**config.mk**
```make
export PLATFORM = asap7
export DESIGN_NAME = axi_write_arbiter
export DESIGN_NICKNAME = d
export VERILOG_FILES = /design/src/rtl/axi_write_arbiter.sv
export SDC_FILE = /design/constraint.sdc
export NUM_CORES = 1
export LEC_CHECK = 0
export ABC_AREA = 1
export CAP_MARGIN = 25
export CELL_PAD_IN_SITES_DETAIL_PLACEMENT = 1
export CELL_PAD_IN_SITES_GLOBAL_PLACEMENT = 1
export CORE_UTILIZATION = 40
export CORNER = BC
export DETAILED_ROUTE_END_ITERATION = 6
export DONT_BUFFER_PORTS = 1
export PLACE_DENSITY_LB_ADDON = 0.1
export REMOVE_ABC_BUFFERS = 1
export SKIP_LAST_GASP = 1
export SLEW_MARGIN = 30
export SYNTH_ARGS = -nofsm -noshare
export SYNTH_HDL_FRONTEND = slang
export SYNTH_SLANG_ARGS = --single-unit
```
**constraint.sdc**
```tcl
# times in ps, capacitances in fF
create_clock -name ACLK -period 860 [get_ports ACLK]
set_input_delay 0 -clock ACLK [delete_from_list [all_inputs] [get_ports ACLK]]
set_output_delay 0 -clock ACLK [all_outputs]
set_load 5 [all_outputs]
```
**src/rtl/axi_write_arbiter.sv**
```systemverilog
// Purpose: single-transaction arbiter and route controller for the AXI write-path crossbar mux.
// Latency: the grant is registered 1 cycle after AWVALID in IDLE; the path is released on the edge of the B handshake.
// Backpressure: ungranted masters are routed to the idle dummy slave, which never asserts ready or BVALID, so they stall.
//
// Ports:
//   ACLK, ARESETn         clock, asynchronous active-low reset
//   AWVALID_M, AWADDR_M   per-master AW request and address (decoded only at grant time)
//   WVALID_M, WLAST_M     per-master W beat qualifiers
//   BREADY_M              per-master B ready
//   AWREADY_S, WREADY_S   per-slave ready signals; entry NUM_S is the default (decode-error) slave
//   BVALID_S              per-slave B valid, default slave included
//   SWIdx                 master routed to each slave (NUM_M = none)
//   MWIdx                 slave routed to each master (NUM_S+1 = idle dummy slave)
//   busy, grant_m         transaction in flight, granted master (NUM_M when idle)
module axi_write_arbiter #(
   parameter int NUM_M     = 3,
   parameter int NUM_S     = 6,
   parameter int MIDX_BITS = 2,
   parameter int SIDX_BITS = 3
) (
   input  logic                                ACLK,
   input  logic                                ARESETn,
   input  logic [NUM_M-1:0]                    AWVALID_M,
   input  logic [NUM_M-1:0][31:0]              AWADDR_M,
   input  logic [NUM_M-1:0]                    WVALID_M,
   input  logic [NUM_M-1:0]                    WLAST_M,
   input  logic [NUM_M-1:0]                    BREADY_M,
   input  logic [NUM_S:0]                      AWREADY_S,
   input  logic [NUM_S:0]                      WREADY_S,
   input  logic [NUM_S:0]                      BVALID_S,
   output logic [NUM_S:0][MIDX_BITS-1:0]       SWIdx,
   output logic [NUM_M-1:0][SIDX_BITS-1:0]     MWIdx,
   output logic                                busy,
   output logic [MIDX_BITS-1:0]                grant_m
);

   localparam logic [MIDX_BITS-1:0] M_IDLE = MIDX_BITS'(NUM_M);
   localparam logic [MIDX_BITS-1:0] M_LAST = MIDX_BITS'(NUM_M - 1);
   localparam logic [SIDX_BITS-1:0] S_DEF  = SIDX_BITS'(NUM_S);
   localparam logic [SIDX_BITS-1:0] S_IDLE = SIDX_BITS'(NUM_S + 1);

   typedef enum logic [1:0] {
      ST_IDLE = 2'd0,
      ST_XFER = 2'd1,
      ST_RESP = 2'd2
   } state_t;

   // Registered state
   state_t                 r_state;
   logic [MIDX_BITS-1:0]   r_grant_m;
   logic [SIDX_BITS-1:0]   r_gnt_s;
   logic [MIDX_BITS-1:0]   r_rr_ptr;
   logic                   r_aw_done;
   logic                   r_w_done;

   // Next-state values
   state_t                 w_state_nxt;
   logic [MIDX_BITS-1:0]   w_grant_nxt;
   logic [SIDX_BITS-1:0]   w_gnt_s_nxt;
   logic [MIDX_BITS-1:0]   w_rr_nxt;
   logic                   w_aw_nxt;
   logic                   w_w_nxt;

   // Arbitration
   logic                   w_req_vld;
   logic [MIDX_BITS-1:0]   w_req_m;
   logic [31:0]            w_req_addr;
   logic [SIDX_BITS-1:0]   w_req_s;
   int                     w_idx;

   // Handshake qualifiers on the locked path
   logic                   w_m_awvalid;
   logic                   w_m_wvalid;
   logic                   w_m_wlast;
   logic                   w_m_bready;
   logic                   w_s_awready;
   logic                   w_s_wready;
   logic                   w_s_bvalid;
   logic                   w_aw_hs;
   logic                   w_w_hs;
   logic                   w_b_hs;

   // Address map, inclusive ranges; holes fall through to the default slave.
   function automatic logic [SIDX_BITS-1:0] f_decode(input logic [31:0] a);
      logic [SIDX_BITS-1:0] s;
      s = S_DEF;
      if (a <= 32'h0000_3FFF)
         s = SIDX_BITS'(0);
      else if (a >= 32'h0001_0000 && a <= 32'h0001_FFFF)
         s = SIDX_BITS'(1);
      else if (a >= 32'h0002_0000 && a <= 32'h0002_FFFF)
         s = SIDX_BITS'(2);
      else if (a >= 32'h1002_0000 && a <= 32'h1002_03FF)
         s = SIDX_BITS'(3);
      else if (a >= 32'h1001_0000 && a <= 32'h1001_03FF)
         s = SIDX_BITS'(4);
      else if (a >= 32'h2000_0000 && a <= 32'h201F_FFFF)
         s = SIDX_BITS'(5);
      return s;
   endfunction

   // Round-robin pick: first requester scanning from r_rr_ptr upward, wrapping at NUM_M.
   always_comb begin
      w_req_vld  = 1'b0;
      w_req_m    = M_IDLE;
      w_req_addr = '0;
      w_idx      = 0;
      for (int i = 0; i < NUM_M; i++) begin
         w_idx = (int'(r_rr_ptr) + i) % NUM_M;
         if (!w_req_vld && AWVALID_M[w_idx]) begin
            w_req_vld  = 1'b1;
            w_req_m    = MIDX_BITS'(w_idx);
            w_req_addr = AWADDR_M[w_idx];
         end
      end
   end

   assign w_req_s = f_decode(w_req_addr);

   // Select the granted master's and slave's handshake signals by compare rather than
   // direct indexing, so the idle index values never address past the vectors.
   always_comb begin
      w_m_awvalid = 1'b0;
      w_m_wvalid  = 1'b0;
      w_m_wlast   = 1'b0;
      w_m_bready  = 1'b0;
      for (int i = 0; i < NUM_M; i++) begin
         if (r_grant_m == MIDX_BITS'(i)) begin
            w_m_awvalid = AWVALID_M[i];
            w_m_wvalid  = WVALID_M[i];
            w_m_wlast   = WLAST_M[i];
            w_m_bready  = BREADY_M[i];
         end
      end
   end

   always_comb begin
      w_s_awready = 1'b0;
      w_s_wready  = 1'b0;
      w_s_bvalid  = 1'b0;
      for (int j = 0; j <= NUM_S; j++) begin
         if (r_gnt_s == SIDX_BITS'(j)) begin
            w_s_awready = AWREADY_S[j];
            w_s_wready  = WREADY_S[j];
            w_s_bvalid  = BVALID_S[j];
         end
      end
   end

   assign w_aw_hs = w_m_awvalid & w_s_awready;
   assign w_w_hs  = w_m_wvalid & w_s_wready & w_m_wlast;
   assign w_b_hs  = w_s_bvalid & w_m_bready;

   // State register
   always_ff @(posedge ACLK or negedge ARESETn) begin
      if (!ARESETn) begin
         r_state   <= ST_IDLE;
         r_grant_m <= M_IDLE;
         r_gnt_s   <= S_IDLE;
         r_rr_ptr  <= '0;
         r_aw_done <= 1'b0;
         r_w_done  <= 1'b0;
      end else begin
         r_state   <= w_state_nxt;
         r_grant_m <= w_grant_nxt;
         r_gnt_s   <= w_gnt_s_nxt;
         r_rr_ptr  <= w_rr_nxt;
         r_aw_done <= w_aw_nxt;
         r_w_done  <= w_w_nxt;
      end
   end

   // Next-state logic
   always_comb begin
      w_state_nxt = r_state;
      w_grant_nxt = r_grant_m;
      w_gnt_s_nxt = r_gnt_s;
      w_rr_nxt    = r_rr_ptr;
      w_aw_nxt    = r_aw_done;
      w_w_nxt     = r_w_done;
      case (r_state)
         ST_IDLE: begin
            if (w_req_vld) begin
               w_state_nxt = ST_XFER;
               w_grant_nxt = w_req_m;
               w_gnt_s_nxt = w_req_s;
            end
         end
         ST_XFER: begin
            // AW and the last W beat may land in either order or together.
            w_aw_nxt = r_aw_done | w_aw_hs;
            w_w_nxt  = r_w_done | w_w_hs;
            if (w_aw_nxt && w_w_nxt)
               w_state_nxt = ST_RESP;
         end
         ST_RESP: begin
            if (w_b_hs) begin
               w_state_nxt = ST_IDLE;
               w_grant_nxt = M_IDLE;
               w_gnt_s_nxt = S_IDLE;
               w_aw_nxt    = 1'b0;
               w_w_nxt     = 1'b0;
               // Pointer moves past the finished master only on completion.
               w_rr_nxt    = (r_grant_m == M_LAST) ? '0 : r_grant_m + MIDX_BITS'(1);
            end
         end
         default: begin
            w_state_nxt = ST_IDLE;
            w_grant_nxt = M_IDLE;
            w_gnt_s_nxt = S_IDLE;
            w_aw_nxt    = 1'b0;
            w_w_nxt     = 1'b0;
         end
      endcase
   end

   // Outputs depend on registered state only.
   assign busy    = (r_state != ST_IDLE);
   assign grant_m = r_grant_m;

   always_comb begin
      for (int j = 0; j <= NUM_S; j++)
         SWIdx[j] = (busy && r_gnt_s == SIDX_BITS'(j)) ? r_grant_m : M_IDLE;
      for (int i = 0; i < NUM_M; i++)
         MWIdx[i] = (busy && r_grant_m == MIDX_BITS'(i)) ? r_gnt_s : S_IDLE;
   end

endmodule

```
---- Word level (Yosys, flattened, before mapping) ----
Index checks and enable logic that the tools add are counted.
operators by class
  add/subtract/negate cells ............... 3
  divide/modulo/power cells ............... 3
  order comparisons ....................... 14
  eq/ne operators ......................... 13
  multiplexer cells ....................... 90
  bitwise gates (word level) .............. 8
  reductions and logical operators ........ 28
operators by type and width
  cell                                                    number
  2-to-1 mux 32 bit                                       9
  binary-select mux 32 bit (select 2 bit)                 3
  < comparator 32 x 4 -> 1 bit (second input constant)    3
  >= comparator 32 x 29 -> 1 bit (second input constant)  2
  <= comparator 32 x 29 -> 1 bit (second input constant)  2
  modulo 32 x 3 -> 32 bit (second input constant)         2
  2-to-1 mux 1 bit                                        43
  2-to-1 mux 2 bit                                        18
  >= comparator 32 x 17 -> 1 bit (second input constant)  1
  >= comparator 32 x 18 -> 1 bit (second input constant)  1
  >= comparator 32 x 30 -> 1 bit (second input constant)  1
  <= comparator 32 x 14 -> 1 bit (second input constant)  1
  <= comparator 32 x 17 -> 1 bit (second input constant)  1
  <= comparator 32 x 18 -> 1 bit (second input constant)  1
  <= comparator 32 x 30 -> 1 bit (second input constant)  1
  modulo 3 x 3 -> 32 bit (second input constant)          1
  2-to-1 mux 3 bit                                        9
  logical AND 1 bit                                       18
  case mux 2 bit (3 select lines)                         2
  equality test 3 bit (second input constant)             3
  case mux 3 bit (3 select lines)                         1
  binary-select mux 1 bit (select 2 bit)                  3
  equality test 3 x 2 -> 1 bit (second input constant)    2
  inequality test 2 bit (second input constant)           3
  other kinds (16)                                        28
word-level totals
  register bits ........................... 11
  bits of input ports ..................... 131
  output and inout bits ................... 26
  logic and storage cells ................. 165

---- Depth between registers and ports, before layout ----
Gate-level depths: netlist of the first run.
  depth in word-level cells ............... 21
  mapped depth ............................ 18
  gate-level depth less buffers ........... 16

---- Worst setup path after synthesis of the first run ----
OpenSTA, ideal clock, no wires.
  path type ............................... register to register
  from .................................... reg r_rr_ptr[1]
  to ...................................... reg r_gnt_s[1]
  setup time .............................. 15.2 ps
  data arrival time ....................... 275.4 ps
  data required time ...................... 844.8 ps
  setup slack ............................. 569.5 ps
  cell stages (with the launch flop) ...... 16
  path buffers ............................ 2
  period minus slack after synthesis ...... 290.5 ps
  path through ............................ DFFASRHQNx1 -> BUFx6f -> XNOR2x2 -> NAND2x1 -> NAND2x2 -> INVx2 -> NOR2x2 -> BUFx6f -> AOI21x1 -> OAI21x1 -> INVx2 -> NAND2x1 -> NOR3x1 -> NOR2x1 -> NAND2x1 -> AOI21x1
between the ends
  word-level cells in the longest chain between the ends .. 21
  elaborated cells on any way between the ends .. 59
  those cells by class .................... 2 x add/sub; 3 x div; 11 x order compare; 1 x eq/ne; 32 x mux; 10 x reduce/logical
ends and longest elaborated chain
  item                                                                              line  RTL
  start: declaration                                                                52    logic [MIDX_BITS-1:0] r_rr_ptr;
  start signal: assignment                                                          167   r_rr_ptr <= w_rr_nxt;
  parallel branches: the longest is 21 deep, another holds modulo 32 x 3 -> 32 bit  -
  end signal: assignment                                                            166   r_gnt_s <= w_gnt_s_nxt;
  end: declaration                                                                  51    logic [SIDX_BITS-1:0] r_gnt_s;
Parallel ways; which one is timed is not known. The select of a mux whose other input is x is not followed.
A chain may end at the register's enable or synchronous reset.

---- Final worst setup path of the first run ----
  from .................................... reg r_rr_ptr[1]
  to ...................................... reg r_gnt_s[2]
between the ends
  word-level cells in the longest chain between the ends .. 19
  elaborated cells on any way between the ends .. 51
  those cells by class .................... 2 x add/sub; 3 x div; 7 x order compare; 1 x eq/ne; 30 x mux; 8 x reduce/logical
ends and longest elaborated chain
  item
  parallel branches: the longest is 19 deep, another holds modulo 32 x 3 -> 32 bit
Parallel ways; which one is timed is not known. The select of a mux whose other input is x is not followed.

==> results.cfg, run 1 <==
[setup_path]
crit_path_end_kind = register
crit_buf_inv = 1
cp.arrival_ps = 491
cp-start-kind = register
required_ps = 883
cpPeakStageDelay_ps = 89
critPathTopFamily = simple AND/OR/NAND/NOR gates
crit_top_cell = NAND2x1
cp_cell_sequence = XNOR2x2 > NAND2x2 > NAND3x1 > NOR2x2 > AOI21x1 > OAI21x1 > INVx1 > NOR3x1 > NAND2x1 > NOR2x1 > NAND2x1 > NAND2x1 > AOI21x1
crit_fanout = 34
critPathSlowestCell = DFFASRHQNx1
r2r_slack_ps = 392
crit_type = reg2reg

[drt]
postRouteAntennaNets = 0
wl_per_cell_um = 2.42
via_per_inst = 7.55
drc = 0
drt_wl_total_mm = 1.46
drt_first_pass_iters = 4
drt_iter0_drc = 112
via_count = 4546

[sta]
hold_viol = 1
finalClockSkew_ps = 1.99
hold_ws_ps = -0.213
fmax_mhz = 2140
maxSlewViolCount = 0
setup_violations = 0
fin_crit_ps = 468
tightest_slew_ps = 203
finalSetupTns_ps = 0
rsz0062_at_grt = false
slew_headroom_pct = 36.5
fin_crit_sh_pct = 54.4

[synth]
postSynth.topFlopCell = DFFASRHQNx1
ys_ff_latch = 11
avgSynthCellArea_um2 = 0.104
ys_async_sr_fraction_pct = 100
ys_seq_area_share_pct = 7.60
synth_area_leaders = NAND2x1 (14%), NOR2x1 (13%), DFFASRHQNx1 (7.6%)
yosysUniqueCellTypes = 37
syn_area_um2 = 54.9
synth_top_area_share_pct = 13.5
synthCells = 526
yosysTopAreaCell = NAND2x1
yosysWarnings = 1

[finish]
nets = 648
antenna_cells = 0
layout_commonest_cell = NAND2x1
synthToLayoutAreaGrowth_pct = 2.05
drive_gt1_share_pct = 12.4
final_cell_mix = NAND2x1 (85), NOR2x1 (84), INVx1 (53), AO21x1 (35)

[grt]
gr-total-overflow = 0
grt_start_max_net_pins = 35
m4_usage_pct = 2.68
grt_util_m3_pct = 19.1
grt_pass1_vias = 4566
grt_usage_pct = 9.20
grt_busiest_layer = M2
grt_pass1_wl_mm = 2.27
grt_util_m2_pct = 19.4

[placed_design]
hpwl_mm = 1.14
gp_congestion = 0.540
port_buffers = 0

[floorplanning]
die-area_um2 = 188
die_h_um = 13.7
die_width_um = 13.7
core.rowCount = 43
ios = 157
start_util_pct = 40.5
core_um2 = 135

[hold_path]
min_path_type = in2reg

[clocking]
clk_latency_ps = 36
cts_tree = done
path_clk_slew_ps = 13
numCtsBuffers = 3
root_buffer = BUFx4
cts_resized = 0
clock_sinks = 11
htreeDepth = 1
cts_buffer_depth = 2

[pwr]
leakage_nw = 32.7
power_density_nw_per_um2 = 7930
p_comb_share_pct = 85.1
power_frac_seq_pct = 9.7
netSwitchingFraction_pct = 60.7
clockPowerShare_pct = 5.2
ir_drop_v = 0.00150
p_sw_uw = 270
p_int_uw = 174

[outcome]
outcome = finished with violations
violations = negative hold slack

[job]
maxCapViolCount = 0
## tightest hold or removal path: cells and delay by family
family / cells / cell delay (ps)
compound gates: 2 / 25
simple gates: 2 / 23
## through the flow
step                      setup WS (ps)  std cells  instance area (um^2)  utilization [%]  total power, mW
after detailed placement            405        590                  54.9             40.5            0.421
final                               392        602                  56.0             41.4            0.444
after global placement              407        590                  54.9             40.5            0.417
after floorplan                     470        504                  52.4                -            0.378
after CTS                           400        602                  56.0             41.4            0.446
after global routing                379        602                  56.0             41.4            0.464
## layer usage
metal / wire (um) / vias up
M1: - / 1770
M2: 560 / 2428
M3: 698 / 255
M4: 101 / 93
M5: 95 / 0
M6: 0 / 0
M7: 0 / -
## worst paths after layout
check                                             start                      end  cells past startpoint
worst max-delay path            r_rr_ptr[1]$_DFFE_PN0P_   r_gnt_s[2]$_DFFE_PN1P_                     13
max in group asynchronous                       ARESETn   grant_m[1]$_DFFE_PN1P_                      4
worst max register to register  r_rr_ptr[1]$_DFFE_PN0P_   r_gnt_s[2]$_DFFE_PN1P_                     13
min in group asynchronous                       ARESETn  r_rr_ptr[0]$_DFFE_PN0P_                      4
worst min register to register     r_w_done$_DFFE_PN0P_     r_w_done$_DFFE_PN0P_                      2
worst min-delay path                        WREADY_S[1]     r_w_done$_DFFE_PN0P_                      4
## kinds of logic after synthesis
logic type             Yosys count  share of synthesized area (%)
AO/OA/AOI/OAI                  143                           30.1
XOR/XNOR                         2                          0.584
buffers and inverters           91                           10.4
flip-flops                      11                           7.60
other                            1                         0.0797
AND/OR/NAND/NOR                278                           51.2
## flip-flops by register name, summed over array words and instances, names as in the netlist
signal,cells
r_gnt_s,3
grant_m,2
r_rr_ptr,2
r_state,2
r_aw_done,1
r_w_done,1
## cell usage after synthesis, drive strengths merged (2+ instances only)
library cell	number
OR4	11
AOI22	7
OAI22	4
AND5	2
BUF	32
AOI221	2
OAI21	30
NOR3	8
NAND2	93
AOI211	2
AO221	10
OR3	4
AND2	13
AOI21	30
OA21	12
AND3	19
AO22	10
OR5	16
NAND3	19
DFFASRHQN	11
INV	59
OR2	2
AO21	35
NOR2	91
## timing repair
action | CTS | global route
setup buffers | 0 | 0
endpoints found under the hold margin | 14 | 0
hold buffers | 8 | 0
## power by group through the flow
stage | Clock [mW] | Sequential, mW | Combinational (mW)
3_3_place_gp | 0 | 0.0433 | 0.374
2_1_floorplan | 0 | 0.0408 | 0.337
3_5_place_dp | 0 | 0.0436 | 0.377
4_1_cts | 0.0233 | 0.0432 | 0.379
5_1_grt | 0.0239 | 0.0442 | 0.396
6_report | 0.0231 | 0.0431 | 0.378
## layout make-up
cell class | count | area, um^2
inverters | 59 | 2.76
multi-input cells | 423 | 45.0
flip-flops and latches | 11 | 4.17
well taps | 86 | 2.51
fillers | 955 | 79.4
tie cells | 11 | 0.481
clock buffers | 4 | 0.539
repair buffers | 8 | 0.583
(Power assumes the default switching activity.)
==> inputs of run 2 (changes only) <==
==> constraint.sdc (replaced) <==
# times in ps, capacitances in fF
create_clock -name ACLK -period 480 [get_ports ACLK]
set_input_delay 0 -clock ACLK [delete_from_list [all_inputs] [get_ports ACLK]]
set_output_delay 0 -clock ACLK [all_outputs]
set_load 5 [all_outputs]
==> run 2 against run 1 <==
The flow now finishes without violations. Hold slack better by 1.1 ps. Setup slack lost 300 ps. Utilization rose by 0.28 points. Global-route usage increased by 0.19 points. Maximum frequency up 20%. Largest cell class unchanged. Largest power group unchanged. Highest routed layer unchanged.
==> results.cfg, run 2 (synthesis results as in run 1) <==
[outcome]
outcome = complete, no violations

[clocking]
cts_tree = done
htreeDepth = 1
clock_sinks = 11
path_clk_slew_ps = 12
clk_latency_ps = 36
cts_buffer_depth = 2
root_buffer = BUFx4
numCtsBuffers = 3
postCtsSetupRepairBufs = 0

[sta]
setup_violations = 0
fmax_mhz = 2560
fin_crit_ps = 391
finalSetupTns_ps = 0
slew_headroom_pct = 64.0
hold_ws_ps = 0.844
finalClockSkew_ps = 1.90
hold_viol = 0
maxSlewViolCount = 0
rsz0062_at_grt = false
fin_crit_sh_pct = 81.4
tightest_slew_ps = 115

[grt]
grt_pass1_wl_mm = 2.32
grt_pass1_vias = 4684
gr-total-overflow = 0
grt_usage_pct = 9.39
grt_start_max_net_pins = 28

[hold_path]
min_path_type = in2async

[drt]
postRouteAntennaNets = 0
drt_wl_total_mm = 1.48
via_per_inst = 7.49
wl_per_cell_um = 2.43
drc = 0
via_count = 4554
drt_first_pass_iters = 3
drt_iter0_drc = 149

[floorplanning]
die-area_um2 = 188
die_h_um = 13.7
ios = 157
die_width_um = 13.7
core_um2 = 135
start_util_pct = 40.5
core.rowCount = 43

[setup_path]
cp-start-kind = register
crit_fanout = 26
r2r_slack_ps = 89
crit_path_end_kind = register
required_ps = 503
cp.arrival_ps = 414
crit_type = reg2reg

[finish]
nets = 654
largest_register = r_gnt_s
final_cell_mix = NAND2x1 (85), NOR2x1 (84), INVx1 (53), AO21x1 (35)
largest_register_ffs = 3
drive_gt1_share_pct = 13.4
synthToLayoutAreaGrowth_pct = 2.74
antenna_cells = 0
fillers = 954
final_area_um2 = 56.4
multi_input_area_um2 = 45.0
seq_area_um2 = 4.17
layout_commonest_cell = NAND2x1

[pwr]
fin_total_pwr_uw = 782
power_frac_seq_pct = 9.7
p_comb_share_pct = 86.5
p_sw_uw = 485
power_density_nw_per_um2 = 13900
clockPowerShare_pct = 3.8
p_int_uw = 298
ir_drop_v = 0.00285
netSwitchingFraction_pct = 62.0
leakage_nw = 33.3

[placed_design]
port_buffers = 0
placed_area_um2 = 55.5
gp_congestion = 0.570
hpwl_mm = 1.18

[job]
maxCapViolCount = 0
## run 2: stage by stage
step | setup WS [ps] | util [%] | cells
after floorplan | 90.4 | - | 504
after global placement | 97.7 | 41.0 | 597
after detailed placement | 95.1 | 41.0 | 597
after CTS | 93.7 | 41.6 | 608
after global routing | 72.5 | 41.6 | 608
final | 89.2 | 41.6 | 608
## run 2: final cells by class
class / count / area share, %
flip-flops and latches: 11 / 7.40
multi-input cells: 423 / 79.8
well taps: 86 / 4.45
clock buffers: 4 / 0.672
tie cells: 11 / 0.853
repair buffers: 14 / 1.99
inverters: 59 / 4.89
## run 2: per-layer routing
layer | up-vias | global-route usage, % | wire, um
M7 | - | 0 | 0
M6 | 0 | 0 | 0
M5 | 0 | 3.24 | 90
M4 | 86 | 2.39 | 102
M3 | 216 | 20.4 | 735
M2 | 2470 | 19.3 | 548
M1 | 1782 | - | -
## run 2: what timing repair did
action	CTS	global route
endpoints found under the hold margin	13	0
hold buffers	7	0
endpoints found under the setup margin	0	0
resized for setup	0	0
## run 2: worst paths after layout
| path | start | end | cells past startpoint |
|---|---|---|---|
| worst max-delay path | r_rr_ptr[1]$_DFFE_PN0P_ | r_gnt_s[2]$_DFFE_PN1P_ | 16 |
| worst min-delay path | ARESETn | r_rr_ptr[0]$_DFFE_PN0P_ | 4 |
| worst min register to register | r_w_done$_DFFE_PN0P_ | r_w_done$_DFFE_PN0P_ | 2 |
| min in group ACLK | AWREADY_S[6] | r_aw_done$_DFFE_PN0P_ | 4 |
| worst max register to register | r_rr_ptr[1]$_DFFE_PN0P_ | r_gnt_s[2]$_DFFE_PN1P_ | 16 |
| max in group asynchronous | ARESETn | r_gnt_s[2]$_DFFE_PN1P_ | 4 |
## run 2: worst max-delay path, cell delays in order (launching register included)
cell and delay (ps):
DFFASRHQNx1 85, INVx2 33, NAND2x2 57, NOR2x1 19, NOR2x1 11, NAND2x1 16
NAND2x2 24, NOR2x1 14, NOR2x1 15, NAND2x1 9, NOR2x1 10, NAND3x1 17
NAND2x1 17, NOR2x1 11, NAND2x1 10, NAND2x1 8, AOI21x1 9
## run 2: power by group through the flow
stage	Clock, mW	Combinational [mW]	Sequential (mW)
after CTS	0.0297	0.680	0.0761
after global placement	0	0.670	0.0762
after floorplan	0	0.604	0.0732
after detailed placement	0	0.676	0.0766
after global routing	0.0312	0.710	0.0778
final	0.0297	0.676	0.0762
==> inputs of run 3 (changes only) <==
==> constraint.sdc (replaced) <==
# times in ps, capacitances in fF
create_clock -name ACLK -period 315 [get_ports ACLK]
set_input_delay 0 -clock ACLK [delete_from_list [all_inputs] [get_ports ACLK]]
set_output_delay 0 -clock ACLK [all_outputs]
set_load 5 [all_outputs]
==> run 3 against run 2 <==
Combinational power grew 64%. Sequential cell count is the same. Routed wire length shrank 1.5%. Clock power grew 50%. Non-clock buffer count grew 25. Clock skew shrank 0.40 ps. Critical path depth grew 2. Via count grew 2.4%.
==> results.cfg, run 3 (synthesis results as in run 1) <==
[floorplanning]
die_width_um = 13.7
core.rowCount = 43
die_h_um = 13.7
die-area_um2 = 188
start_util_pct = 40.5
ios = 157
core_um2 = 135

[setup_path]
cpPeakStageDelay_ps = 42
critPathSlowestCell = DFFASRHQNx1
cp-start-kind = register
crit_buf_inv = 5
crit_fanout = 10
required_ps = 337
crit_top_cell = NAND2x1
cp.arrival_ps = 327
crit_path_end_kind = register
critPathTopFamily = simple AND/OR/NAND/NOR gates
crit_type = reg2reg
cp_cell_sequence = BUFx6f > INVx8 > NOR2x2 > NAND2x2 > INVx2 > NOR2x2 > NAND2x2 > NOR2x2 > BUFx6f > BUFx3 > NAND2x1 > NAND3x1 > NOR3x1 > NAND2x1 > NOR2x1 > NAND2x1 > NAND2x1 > AOI21x1

[finish]
antenna_cells = 0
synthToLayoutAreaGrowth_pct = 7.89
multi_input_area_um2 = 45.1
final_area_um2 = 59.2
drive_gt1_share_pct = 17.9
largest_register = r_gnt_s
nets = 679
fin_cells = 633
fillers = 979
final_util_pct = 43.7
final_cell_mix = NOR2x1 (83), NAND2x1 (83), INVx1 (53), AO21x1 (35)
seq_area_um2 = 4.17
largest_register_ffs = 3

[pwr]
power_frac_seq_pct = 7.7
p_int_uw = 504
fin_total_pwr_mw = 1.25
netSwitchingFraction_pct = 59.8
p_sw_uw = 750
p_comb_share_pct = 88.8
power_density_nw_per_um2 = 21200
ir_drop_v = 0.00361
leakage_nw = 36.7
clockPowerShare_pct = 3.5

[drt]
drt_wl_total_mm = 1.45
drt_iter0_drc = 69
via_per_inst = 7.37
wl_per_cell_um = 2.30
via_count = 4664
drt_first_pass_iters = 4
drc = 0
postRouteAntennaNets = 0

[sta]
fin_crit_sh_pct = 96.9
rsz0062_at_grt = false
hold_viol = 0
setup_violations = 0
fmax_mhz = 3280
tightest_slew_ps = 74.9
finalSetupTns_ps = 0
fin_crit_ps = 305
finalClockSkew_ps = 1.49
maxSlewViolCount = 0
slew_headroom_pct = 76.6

[clocking]
root_buffer = BUFx4
clk_latency_ps = 36
numCtsBuffers = 3
cts_tree = done
path_clk_slew_ps = 11
htreeDepth = 1
clock_sinks = 11
cts_buffer_depth = 2

[grt]
grt_pass1_wl_mm = 2.32
grt_usage_pct = 9.35
grt_pass1_vias = 4700
grt_start_max_net_pins = 28
gr-total-overflow = 0

[placed_design]
placed_area_um2 = 57.4
dp.cells = 615
hpwl_mm = 1.20
port_buffers = 0
gp_congestion = 0.560

[job]
maxCapViolCount = 0

[hold_path]
min_path_type = in2reg

[outcome]
outcome = complete, no violations
run 3: changes by cell type in the layout (fill, tap and decap cells not counted), sizes merged:
cell  before  now
BUF       18   43
run 3: metrics by stage:
stage               hold WS [ps]  worst slack (ps)
finish                     0.756              9.89
global route                1.78             0.478
CTS                         1.30              5.60
detailed placement         -21.4              7.28
global placement           -20.7              7.61
floorplan                  -25.8             -74.6
run 3: what timing repair did:
item,CTS,global route
gates resized for setup,0,4
setup buffers,0,7
endpoints found under the setup margin,0,2
endpoints found under the hold margin,13,0
hold buffers,7,0
run 3: area by class of cell:
cell class              instances  share of cell area (%)
clock buffers                   4                   0.640
inverters                      59                    4.65
multi-input cells             423                    76.2
flip-flops and latches         11                    7.04
well taps                      86                    4.24
tie cells                      11                   0.813
repair buffers                 39                    6.38
run 3: worst paths after layout:
| check | start | to | slack (ps) | cells past startpoint |
|---|---|---|---|---|
| hold / removal | WREADY_S[5] | r_w_done$_DFFE_PN0P_ | 0.8 | 4 |
| min in group asynchronous | ARESETn | r_rr_ptr[1]$_DFFE_PN0P_ | 1 | 4 |
| hold reg to reg | r_w_done$_DFFE_PN0P_ | r_w_done$_DFFE_PN0P_ | 50 | 2 |
| max in group asynchronous | ARESETn | r_gnt_s[0]$_DFFE_PN1P_ | 288 | 4 |
| setup / recovery | r_rr_ptr[0]$_DFFE_PN0P_ | r_gnt_s[2]$_DFFE_PN1P_ | 10 | 18 |
| setup reg to reg | r_rr_ptr[0]$_DFFE_PN0P_ | r_gnt_s[2]$_DFFE_PN1P_ | 10 | 18 |
run 3: metal layers:
metal | GRT usage, % | routed length, um
M2 | 20.1 | 543
M3 | 19.7 | 720
M4 | 2.35 | 105
M5 | 3.02 | 84
M6 | 0 | 0
M7 | 0 | 0
run 3: worst register-to-register path: cells and delay by family, from the launching register on:
kind / cells / stage delay [ps]
AO/OA/AOI/OAI: 1 / 9
buffers and inverters: 5 / 75
flip-flops: 1 / 42
AND/OR/NAND/NOR: 12 / 166
run 3: power groups by stage:
stage                     clock, mW  sequential, mW  combinational (mW)
after CTS                    0.0448          0.0970                1.10
after detailed placement          0          0.0979                1.09
after global routing         0.0466          0.0986                1.17
final                        0.0445          0.0965                1.11
after global placement            0          0.0980                1.08
after floorplan                   0           0.112               0.920
